## src/rtl/arcade_input_cond.sv

```systemverilog
// Conditions raw AX309 switches/keys into Dig Dug INP0/INP1: sync, debounce, coin shaping, reset-key hold.
// Build option: define AUTOFIRE_EN to make the pump bits auto-repeat while fire is held.
module arcade_input_cond #(
    parameter int unsigned TICK_DIV      = 49152,
    parameter int unsigned DEBOUNCE_MS   = 8,
    parameter int unsigned COIN_MS       = 100,
    parameter int unsigned RESET_HOLD_MS = 2000,
    parameter int unsigned AUTOFIRE_MS   = 60
) (
    input  logic       clk_48M,
    input  logic       nRESET,
    input  logic [4:0] sw_n,
    input  logic [3:0] key_n,
    output logic [7:0] inp0,
    output logic [7:0] inp1,
    output logic       reset_key
);

    localparam int unsigned N_IN   = 9;
    localparam int unsigned TICK_W = $clog2(TICK_DIV + 1);
    localparam int unsigned DB_W   = $clog2(DEBOUNCE_MS + 1);
    localparam int unsigned COIN_W = $clog2(COIN_MS + 1);
    localparam int unsigned HOLD_W = $clog2(RESET_HOLD_MS + 1);

    // Bit positions inside the combined {key_n, sw_n} input vector
    localparam int unsigned I_FIRE   = 0;
    localparam int unsigned I_COIN1  = 5;
    localparam int unsigned I_START1 = 6;
    localparam int unsigned I_START2 = 7;
    localparam int unsigned I_COIN2  = 8;

    localparam logic [TICK_W-1:0] TICK_LAST = TICK_W'(TICK_DIV - 1);
    localparam logic [DB_W-1:0]   DB_LAST   = DB_W'(DEBOUNCE_MS - 1);
    localparam logic [COIN_W-1:0] COIN_LOAD = COIN_W'(COIN_MS);
    localparam logic [HOLD_W-1:0] HOLD_MAX  = HOLD_W'(RESET_HOLD_MS);

    typedef enum logic [1:0] {
        IDLE     = 2'd0,
        PULSE    = 2'd1,
        WAIT_REL = 2'd2
    } coin_state_e;

    logic [TICK_W-1:0] tick_cnt;
    logic              tick_c;

    logic [N_IN-1:0]   raw;
    logic [N_IN-1:0]   sync1;
    logic [N_IN-1:0]   sync2;
    logic [N_IN-1:0]   deb;
    logic [DB_W-1:0]   db_cnt [N_IN];

    coin_state_e       coin_state      [2];
    coin_state_e       coin_state_next [2];
    logic [COIN_W-1:0] coin_cnt        [2];
    logic [COIN_W-1:0] coin_cnt_next   [2];
    logic [1:0]        coin_deb;
    logic [1:0]        coin_out_c;

    logic [HOLD_W-1:0] hold_cnt;
    logic [HOLD_W-1:0] hold_next_c;
    logic              reset_key_next_c;

    logic              pump_c;

    assign raw = {key_n, sw_n};

    // Free-running debounce tick prescaler
    assign tick_c = (tick_cnt == TICK_LAST);

    always_ff @(posedge clk_48M) begin
        if (!nRESET) begin
            tick_cnt <= '0;
        end else if (tick_c) begin
            tick_cnt <= '0;
        end else begin
            tick_cnt <= tick_cnt + 1'b1;
        end
    end

    // Two-stage synchroniser and per-input debouncer; a level must survive DEBOUNCE_MS ticks
    always_ff @(posedge clk_48M) begin
        if (!nRESET) begin
            sync1 <= '1;
            sync2 <= '1;
            deb   <= '1;
            for (int i = 0; i < N_IN; i++) begin
                db_cnt[i] <= '0;
            end
        end else begin
            sync1 <= raw;
            sync2 <= sync1;
            for (int i = 0; i < N_IN; i++) begin
                if (sync2[i] == deb[i]) begin
                    db_cnt[i] <= '0;
                end else if (tick_c) begin
                    if (db_cnt[i] == DB_LAST) begin
                        deb[i]    <= sync2[i];
                        db_cnt[i] <= '0;
                    end else begin
                        db_cnt[i] <= db_cnt[i] + 1'b1;
                    end
                end
            end
        end
    end

    assign coin_deb = {deb[I_COIN2], deb[I_COIN1]};

    // Coin shaper state registers
    always_ff @(posedge clk_48M) begin
        if (!nRESET) begin
            for (int c = 0; c < 2; c++) begin
                coin_state[c] <= IDLE;
                coin_cnt[c]   <= '0;
            end
        end else begin
            for (int c = 0; c < 2; c++) begin
                coin_state[c] <= coin_state_next[c];
                coin_cnt[c]   <= coin_cnt_next[c];
            end
        end
    end

    // IDLE is only ever entered with the key released, so a low level there is a fresh press
    always_comb begin
        for (int c = 0; c < 2; c++) begin
            coin_state_next[c] = coin_state[c];
            coin_cnt_next[c]   = coin_cnt[c];
            coin_out_c[c]      = 1'b1;
            case (coin_state[c])
                IDLE: begin
                    if (!coin_deb[c]) begin
                        coin_state_next[c] = PULSE;
                        coin_cnt_next[c]   = COIN_LOAD;
                        coin_out_c[c]      = 1'b0;
                    end
                end
                PULSE: begin
                    coin_out_c[c] = 1'b0;
                    if (coin_cnt[c] == '0) begin
                        coin_state_next[c] = WAIT_REL;
                        coin_out_c[c]      = 1'b1;
                    end else if (tick_c) begin
                        coin_cnt_next[c] = coin_cnt[c] - 1'b1;
                    end
                end
                WAIT_REL: begin
                    if (coin_deb[c]) begin
                        coin_state_next[c] = IDLE;
                    end
                end
                default: begin
                    coin_state_next[c] = IDLE;
                end
            endcase
        end
    end

    // Start1+start2 hold timer; saturates, clears as soon as either key is released
    always_comb begin
        hold_next_c = hold_cnt;
        if (deb[I_START1] || deb[I_START2]) begin
            hold_next_c = '0;
        end else if (tick_c && (hold_cnt != HOLD_MAX)) begin
            hold_next_c = hold_cnt + 1'b1;
        end
    end

    assign reset_key_next_c = (hold_next_c == HOLD_MAX);

    always_ff @(posedge clk_48M) begin
        if (!nRESET) begin
            hold_cnt <= '0;
        end else begin
            hold_cnt <= hold_next_c;
        end
    end

`ifdef AUTOFIRE_EN
    localparam int unsigned AF_W = $clog2(AUTOFIRE_MS + 1);
    localparam logic [AF_W-1:0] AF_LAST = AF_W'(AUTOFIRE_MS - 1);

    logic [AF_W-1:0] af_cnt;
    logic            af_phase;

    // Autofire phase: starts low on the press, flips every AUTOFIRE_MS ticks while held
    always_ff @(posedge clk_48M) begin
        if (!nRESET || deb[I_FIRE]) begin
            af_cnt   <= '0;
            af_phase <= 1'b0;
        end else if (tick_c) begin
            if (af_cnt == AF_LAST) begin
                af_cnt   <= '0;
                af_phase <= ~af_phase;
            end else begin
                af_cnt <= af_cnt + 1'b1;
            end
        end
    end

    assign pump_c = deb[I_FIRE] | af_phase;
`else
    logic [31:0] af_unused;

    assign af_unused = 32'(AUTOFIRE_MS);
    assign pump_c    = deb[I_FIRE];
`endif

    // Output words; starts are masked while a reset request is being raised
    always_ff @(posedge clk_48M) begin
        if (!nRESET) begin
            inp0      <= 8'h3F;
            inp1      <= 8'hFF;
            reset_key <= 1'b0;
        end else begin
            inp0      <= {2'b00, coin_out_c[1], coin_out_c[0],
                          deb[I_START2] | reset_key_next_c,
                          deb[I_START1] | reset_key_next_c,
                          pump_c, pump_c};
            inp1      <= {deb[4:1], deb[4:1]};
            reset_key <= reset_key_next_c;
        end
    end

endmodule

```

## config.mk

```make
export PLATFORM = ihp-sg13g2
export DESIGN_NAME = arcade_input_cond
export DESIGN_NICKNAME = d
export VERILOG_FILES = /design/src/rtl/arcade_input_cond.sv
export SDC_FILE = /design/constraint.sdc
export NUM_CORES = 1
export LEC_CHECK = 0
export BUFFER_PORTS_ARGS = -buffer_cell sg13g2_buf_1
export CAP_MARGIN = 20
export CORE_UTILIZATION = 43
export CTS_CLUSTER_DIAMETER = 60
export DETAILED_ROUTE_END_ITERATION = 16
export PLACE_DENSITY = 0.69
export SETUP_SLACK_MARGIN = 0.3
export SLEW_MARGIN = 20
export SYNTH_ARGS = -nofsm -noshare
export SYNTH_HDL_FRONTEND = slang
export SYNTH_SLANG_ARGS = --single-unit
```

## constraint.sdc

```tcl
create_clock -name clk_48M -period 3.9 [get_ports clk_48M]
set_clock_uncertainty 0.2 [all_clocks]
set_input_delay 0.39 -clock clk_48M [delete_from_list [all_inputs] [get_ports clk_48M]]
set_output_delay 0.39 -clock clk_48M [all_outputs]
set_load 0.05 [all_outputs]
```

==> summary.md, run 1 <==
| Metric | Value |
|---|---|
| Status | complete, but fails checks |
| Violated checks | max-fanout violations |
| Grt ovf | 0 |
| Global route hottest layer | Metal2 |
| Core area | 0.0232 sq mm |
| Slowest CP cell | and4_1 |
| Well Taps | 0 |
| Max-fanout violation count | 1 |
| Avg Cell Area, Syn | 17.8 sq um |
| Port Buffers | 25 |
| Worst path required time | 3950 ps |
| Library cells used by synthesis | 33 |
| Commonest non-fill, non-tap cells in the layout | dfrbpq_1 (118), tiehi (118), nor2_1 (76), buf_1 (47), nand2b_1 (44) |
| DR vias/cell | 5.38 |
| CTS buffer count | 49 |
| Post-layout min period | 2030 ps |
| Register area share after synthesis | 56.7% |
| Setup TNS | 0 ps |
| Register bit total from synthesis | 118 |
| Global-route wire length before repair | 26200 um |
| Final core utilization | 55.0% |
| Metal3 Wirelength | 6200 um |
| DRT Wirelength | 15500 um |
| Final hold vios | 0 |
| Hold-fix buffers, CTS | 9 |
| Die Y | 189 um |
| Max Clk Rate | 0.492 GHz |
| Crit end category | register |
| TritonCTS clock tree | done |
| Wire per inst | 20.2 um |
| PwrDens | 262 mW/mm^2 |
| Grt Metal2 use | 16.1% |
| Antenna violations before repair | 0 |
| Metal4 Track Usage GR | 0% |
| Kind of critical path | register to register |
| VDD IR max | 10.9 mV |
| Setup violators final | 0 |
| Detailed Place HPWL | 10900 um |
| CP Launch Type | register |
| Pin count of the biggest net entering global routing | 17 |
| HP Class | register to register |
| Critical path cell sequence | and4_1, and4_1, buf_1, buf_1, nand4_1, nor3_1, mux2_1 |
| Antenna cells | 0 |
| Pin slew with the least headroom to its limit | 406 ps |
| Global-route track usage on Metal3 | 9.31% |
| Post-synthesis cell area | 0.0102 sq mm |
| Die Area | 0.0357 sq mm |
| DR pass1 iterations | 4 |
| WL Metal4 | 335 um |
| Dpl ws | 1890 ps |
| Post-Syn Instances | 574 |
| Vias in the first global route | 4343 |
| Post-cts resize count | 0 |
| Root buffer cell | buf_8 |
| Nets | 771 |
| H-tree levels | 5 |
| Die Span X | 189 um |
| Cell Area, Placed | 0.0111 sq mm |
| Final-report max-slew violation count | 0 |
| RSZ-0062 raised after global routing | false |
| Tcrit/Tclk final | 52.2% |
| Total GRT Usage | 6.16% |
| CP max FO | 8 |
| MaxCap Viol Count | 0 |
| Final RePlAce weighted congestion | 0.470 |
| # rows | 40 |
| Clk buf depth | 3 |
| Routed Metal2 length | 9010 um |
| CP arrival | 2080 ps |
| I/O pins | 28 |
| First DRT Iteration DRCs | 316 |
| Post-CTS Setup Inserts | 0 |
| Worst slew margin | 83.8% |
| Ys Warns | 1 |
| Routed Antenna Nets | 0 |
| Initial cell density of the core | 43.9% |
| Area Growth Syn to Fin | 25.4% |
| Vias | 4134 |
| DRC | 0 |
| Share of cells above drive strength 1 | 6.90% |
| Critical path's largest stage delay | 300 ps |
| Leak | 737 nW |
| Setup WS post-layout | 1870 ps |
| Clk Latency, worst-skew pair | 360 ps |
| Design area | 0.0128 sq mm |
| CTS clk-pin slew, worst paths | 20 ps |
| CTS sink cnt | 118 |
## state kept, by name, indices dropped and copies added, names as in the netlist
signal      flops
tick_cnt       16
reset_key       1
sync2           9
sync1           9
inp0            5
coin_state      4
hold_cnt       11
deb             9
db_cnt         36
inp1            4
coin_cnt       14
## synth_stat cells
cell	instances	area (sq um)
a21o_1	2	25.4
a22oi_1	3	32.5
nor2b_1	4	36.3
nor2_1	76	552
nor2b_2	1	12.7
nand3b_1	4	50.8
and3_1	4	50.8
nor3_1	19	172
tiehi	1	7.26
nand2b_1	44	399
or2_1	2	18.1
nor4_2	2	43.5
nand2_1	32	232
tielo	1	7.26
dfrbpq_1	118	5780
xnor2_1	26	377
and2_1	11	99.8
nand3_1	24	218
nor4_1	8	87.1
nor3_2	1	16.3
buf_2	10	90.7
and4_1	3	43.5
nand4_1	35	381
buf_8	1	23.6
a221oi_1	5	72.6
o21ai_1	19	172
or4_1	10	145
a21oi_1	9	81.6
or3_1	2	25.4
mux2_1	9	163
buf_1	28	203
xor2_1	27	392
inv_1	33	180
## final timing paths
check,slack [ps],to,cells past startpoint,startpoint
setup / recovery,1870,deb[3]$_SDFFE_PN1P_,7,tick_cnt[1]$_SDFF_PP0_
hold / removal,60,sync2[5]$_SDFF_PN1_,1,sync1[5]$_SDFF_PN1_
setup reg to reg,1870,deb[3]$_SDFFE_PN1P_,7,tick_cnt[1]$_SDFF_PP0_
hold reg to reg,60,sync2[5]$_SDFF_PN1_,1,sync1[5]$_SDFF_PN1_
## worst max-delay path, delay by kind of cell, from the launching register on
kind / cells / cell delay (ps)
flops: 1 / 220
buf+inv: 2 / 410
simple gates: 4 / 900
mux: 1 / 190
## report_power, final
group | internal, mW | switching (mW)
Combinational | 0.0159 | 0.0301
Clock | 1.22 | 0.471
Sequential | 1.61 | 0.00395
Total | 2.84 | 0.505
## metal layers
metal   share of wire (%)  up-vias
Metal5                  0        -
Metal4                2.2        0
Metal3                 40       67
Metal2                 58     1792
Metal1                  -     2275
## cells by family after synthesis
family	share of synthesized area, %
and+or+nand+nor	25.3
other	0.142
AOI/OAI and AO/OA	3.77
buffers and inverters	4.88
muxes	1.60
DFF	56.7
xor gates and xnor gates	7.55
## per-stage QoR
step | power (mW) | instances | hold WS, ps
global placement | 1.66 | 700 | 56.0
CTS | 3.37 | 768 | 47.6
detailed placement | 1.66 | 700 | 57.2
finish | 3.35 | 768 | 63.6
global route | 3.44 | 768 | 66.0
floorplan | 1.65 | 692 | 52.6
## area by class of cell
cell class | count | area [sq um]
Multi-Input combinational cell | 382 | 3900
Clock buffer | 49 | 1500
Clock inverter | 10 | 54.4
Timing Repair Buffer | 56 | 488
Tie cell | 120 | 871
Fill cell | 1216 | 10400
Sequential cell | 118 | 5780
Inverter | 33 | 180
No activity file was read; power rests on OpenSTA's default activity.
==> run 2, diff against run 1 <==
--- a/config.mk
+++ b/config.mk
@@ -10,7 +10,7 @@
 export CORE_UTILIZATION = 43
 export CTS_CLUSTER_DIAMETER = 60
 export DETAILED_ROUTE_END_ITERATION = 16
-export PLACE_DENSITY = 0.69
+export PLACE_DENSITY = 0.72
 export SETUP_SLACK_MARGIN = 0.3
 export SLEW_MARGIN = 20
 export SYNTH_ARGS = -nofsm -noshare
==> constraint.sdc (replaced) <==
create_clock -name clk_48M -period 1.8 [get_ports clk_48M]
set_clock_uncertainty 0.2 [all_clocks]
set_input_delay 0.18 -clock clk_48M [delete_from_list [all_inputs] [get_ports clk_48M]]
set_output_delay 0.18 -clock clk_48M [all_outputs]
set_load 0.05 [all_outputs]
==> summary.md, run 2 (synthesized netlist as in run 1, its figures left out) <==
| Metric | Value |
|---|---|
| Status | complete, but fails checks (unchanged) |
| Violated checks | max-fanout violations (unchanged) |
| Area Growth Syn to Fin | 37.0% (was 25.4%) |
| DRC | 0 (unchanged) |
| Well Taps | 0 (unchanged) |
| VDD IR max | 5.73 mV (was 10.9 mV) |
| Vias in the first global route | 4565 (was 4343) |
| Fill count | 1132 (was 1216) |
| Vias | 4613 (was 4134) |
| Pin slew with the least headroom to its limit | 270 ps (was 406 ps) |
| CTS clk-pin slew, worst paths | 20 ps (about the same) |
| Int Pwr | 6.17 mW (was 2.84 mW) |
| CTS sink cnt | 118 (unchanged) |
| I/O pins | 28 (unchanged) |
| Detailed Place HPWL | 11500 um (was 10900 um) |
| Clock share of power | 50.3% (was 50.5%) |
| MaxCap Viol Count | 0 (unchanged) |
| CP arrival | 1700 ps (was 2080 ps) |
| Switching pwr | 1.09 mW (was 0.505 mW) |
| Critical path's largest stage delay | 240 ps (was 300 ps) |
| Total power | 7.27 mW (was 3.35 mW) |
| Core area | 0.0232 sq mm (unchanged) |
| Critical path cell sequence | buf_8, nand3_1, nor3_2, buf_8, nand4_1, buf_1, buf_2, buf_1, nor2_2, nor3_1 (was and4_1, and4_1, buf_1, buf_1, nand4_1, nor3_1, mux2_1) |
| Sequential cell fraction of total power | 48.1% (about the same) |
| DR vias/cell | 5.37 (was 5.38) |
| Kind of critical path | register to register (unchanged) |
| Die Span X | 189 um (unchanged) |
| Hold WS | 66.5 ps (was 63.6 ps) |
| # rows | 40 (unchanged) |
| Final RePlAce weighted congestion | 0.468 (was 0.470) |
| CTS buffer count | 49 (unchanged) |
| Largest register FFs | 36 (unchanged) |
| Antenna cells | 0 (unchanged) |
| PwrDens | 521 mW/mm^2 (was 262 mW/mm^2) |
| Initial cell density of the core | 43.9% (unchanged) |
| Worst path required time | 1840 ps (was 3950 ps) |
| DR pass1 iterations | 4 (unchanged) |
| Die Y | 189 um (unchanged) |
| Nets | 862 (was 771) |
| Setup TNS | 0 ps (unchanged) |
| CP max FO | 4 (was 8) |
| Antenna violations before repair | 0 (unchanged) |
| Tcrit/Tclk final | 92.4% (was 52.2%) |
| CP Launch Type | register (unchanged) |
| Crit end category | register (unchanged) |
| TritonCTS clock tree | done (unchanged) |
| Regs by FF count | db_cnt (36), tick_cnt (16), coin_cnt (14) (unchanged) |
| Pin count of the biggest net entering global routing | 17 (unchanged) |
| HP Class | register to register (unchanged) |
| Dpl ws | 99.0 ps (was 1890 ps) |
| H-tree levels | 5 (unchanged) |
| Global-route wire length before repair | 27900 um (was 26200 um) |
| Share of cells above drive strength 1 | 15.3% (was 6.90%) |
| Sw frac | 15.0% (was 15.1%) |
| Total GRT Usage | 6.60% (was 6.16%) |
| Register area | 0.00580 sq mm (was 0.00578 sq mm) |
| Max-fanout violation count | 1 (unchanged) |
| Clk buf depth | 3 (unchanged) |
| Setup WS post-layout | 138 ps (was 1870 ps) |
| Max Clk Rate | 0.602 GHz (was 0.492 GHz) |
| Final hold vios | 0 (unchanged) |
| Cells after DPL | 723 (was 700) |
| Fin cells | 859 (was 768) |
| Grt ovf | 0 (unchanged) |
| Root buffer cell | buf_8 (unchanged) |
| RSZ-0062 raised after global routing | true (was false) |
| Die Area | 0.0357 sq mm (unchanged) |
| Worst slew margin | 89.2% (was 83.8%) |
| Largest reg by FF count | db_cnt (unchanged) |
| Commonest non-fill, non-tap cells in the layout | tiehi (118), dfrbpq_1 (105), buf_1 (95), nor2_1 (70), buf_8 (47) (was dfrbpq_1 (118), tiehi (118), nor2_1 (76), buf_1 (47), nand2b_1 (44)) |
| DRT Wirelength | 18200 um (was 15500 um) |
| Wire per inst | 21.2 um (was 20.2 um) |
| Slowest CP cell | nor3_2 (was and4_1) |
| Most common cell after layout, fill and taps aside | tiehi |
| Comb pwr share | 1.6% (was 1.4%) |
| Leak | 688 nW (was 737 nW) |
| Multi-input logic area | 0.00402 sq mm (was 0.00390 sq mm) |
| First DRT Iteration DRCs | 263 (was 316) |
| Clk Latency, worst-skew pair | 370 ps (was 360 ps) |
| Routed Antenna Nets | 0 (unchanged) |
| Setup violators final | 0 (unchanged) |
| Post-layout min period | 1660 ps (was 2030 ps) |
| Port Buffers | 25 (unchanged) |
| Final-report max-slew violation count | 0 (unchanged) |
==> run 2: cell types whose count changed in the layout (fill, tap and decap cells not counted), sizes merged <==
cell,before,now
buf,96,186
dlygate4sd3,9,10
==> run 2: what timing repair did <==
action,CTS,global route
setup buffers,26,41
resized for setup,26,57
pin swaps,20,47
hold buffers,10,0
setup endpoints to repair,65,74
endpoints found under the hold margin,21,0
==> run 2: area by class of cell <==
| class | instances | area share, % |
|---|---|---|
| sequential | 118 | 41.6 |
| multi-input combinational | 382 | 28.8 |
| timing repair buffer | 147 | 10.9 |
| clock buffer | 49 | 10.8 |
| tie | 120 | 6.24 |
| inverter | 33 | 1.29 |
| clock inverter | 10 | 0.390 |
==> run 2: final timing paths <==
path,from,endpoint,slack (ps),cells past startpoint
worst max-delay path,tick_cnt[11]$_SDFF_PP0_,db_cnt[2][3]$_SDFFCE_PN0P_,140,10
worst min-delay path,sync1[8]$_SDFF_PN1_,sync2[8]$_SDFF_PN1_,70,1
worst max register to register,tick_cnt[11]$_SDFF_PP0_,db_cnt[2][3]$_SDFFCE_PN0P_,140,10
worst min register to register,sync1[8]$_SDFF_PN1_,sync2[8]$_SDFF_PN1_,70,1
==> run 2: layer usage <==
| metal | global-route usage, % | vias to the layer above | wire, um |
|---|---|---|---|
| Metal1 | - | 2467 | - |
| Metal2 | 17.8 | 2009 | 10500 |
| Metal3 | 9.52 | 137 | 6870 |
| Metal4 | 0 | 0 | 867 |
| Metal5 | 0 | - | 0 |
==> run 2: critical path, delay by kind of cell, from the launching register on <==
kind / cells / cell delay [ps]
buf+inv: 5 / 510
flops: 1 / 190
simple gates: 5 / 640
==> run 2: power by group through the flow <==
stage          clock, mW  sequential [mW]  combinational [mW]
2_1_floorplan          0             3.51              0.0700
3_3_place_gp           0             3.52              0.0856
3_5_place_dp           0             3.52              0.0878
4_1_cts             3.69             3.49               0.107
5_1_grt             3.84             3.49               0.131
6_report            3.66             3.49               0.115
==> run 2: through the flow <==
stage	area [sq um]	util, %
floorplan	11100	-
global placement	11300	48.5
detailed placement	11300	48.6
CTS	13300	57.3
global route	14000	60.1
finish	14000	60.1
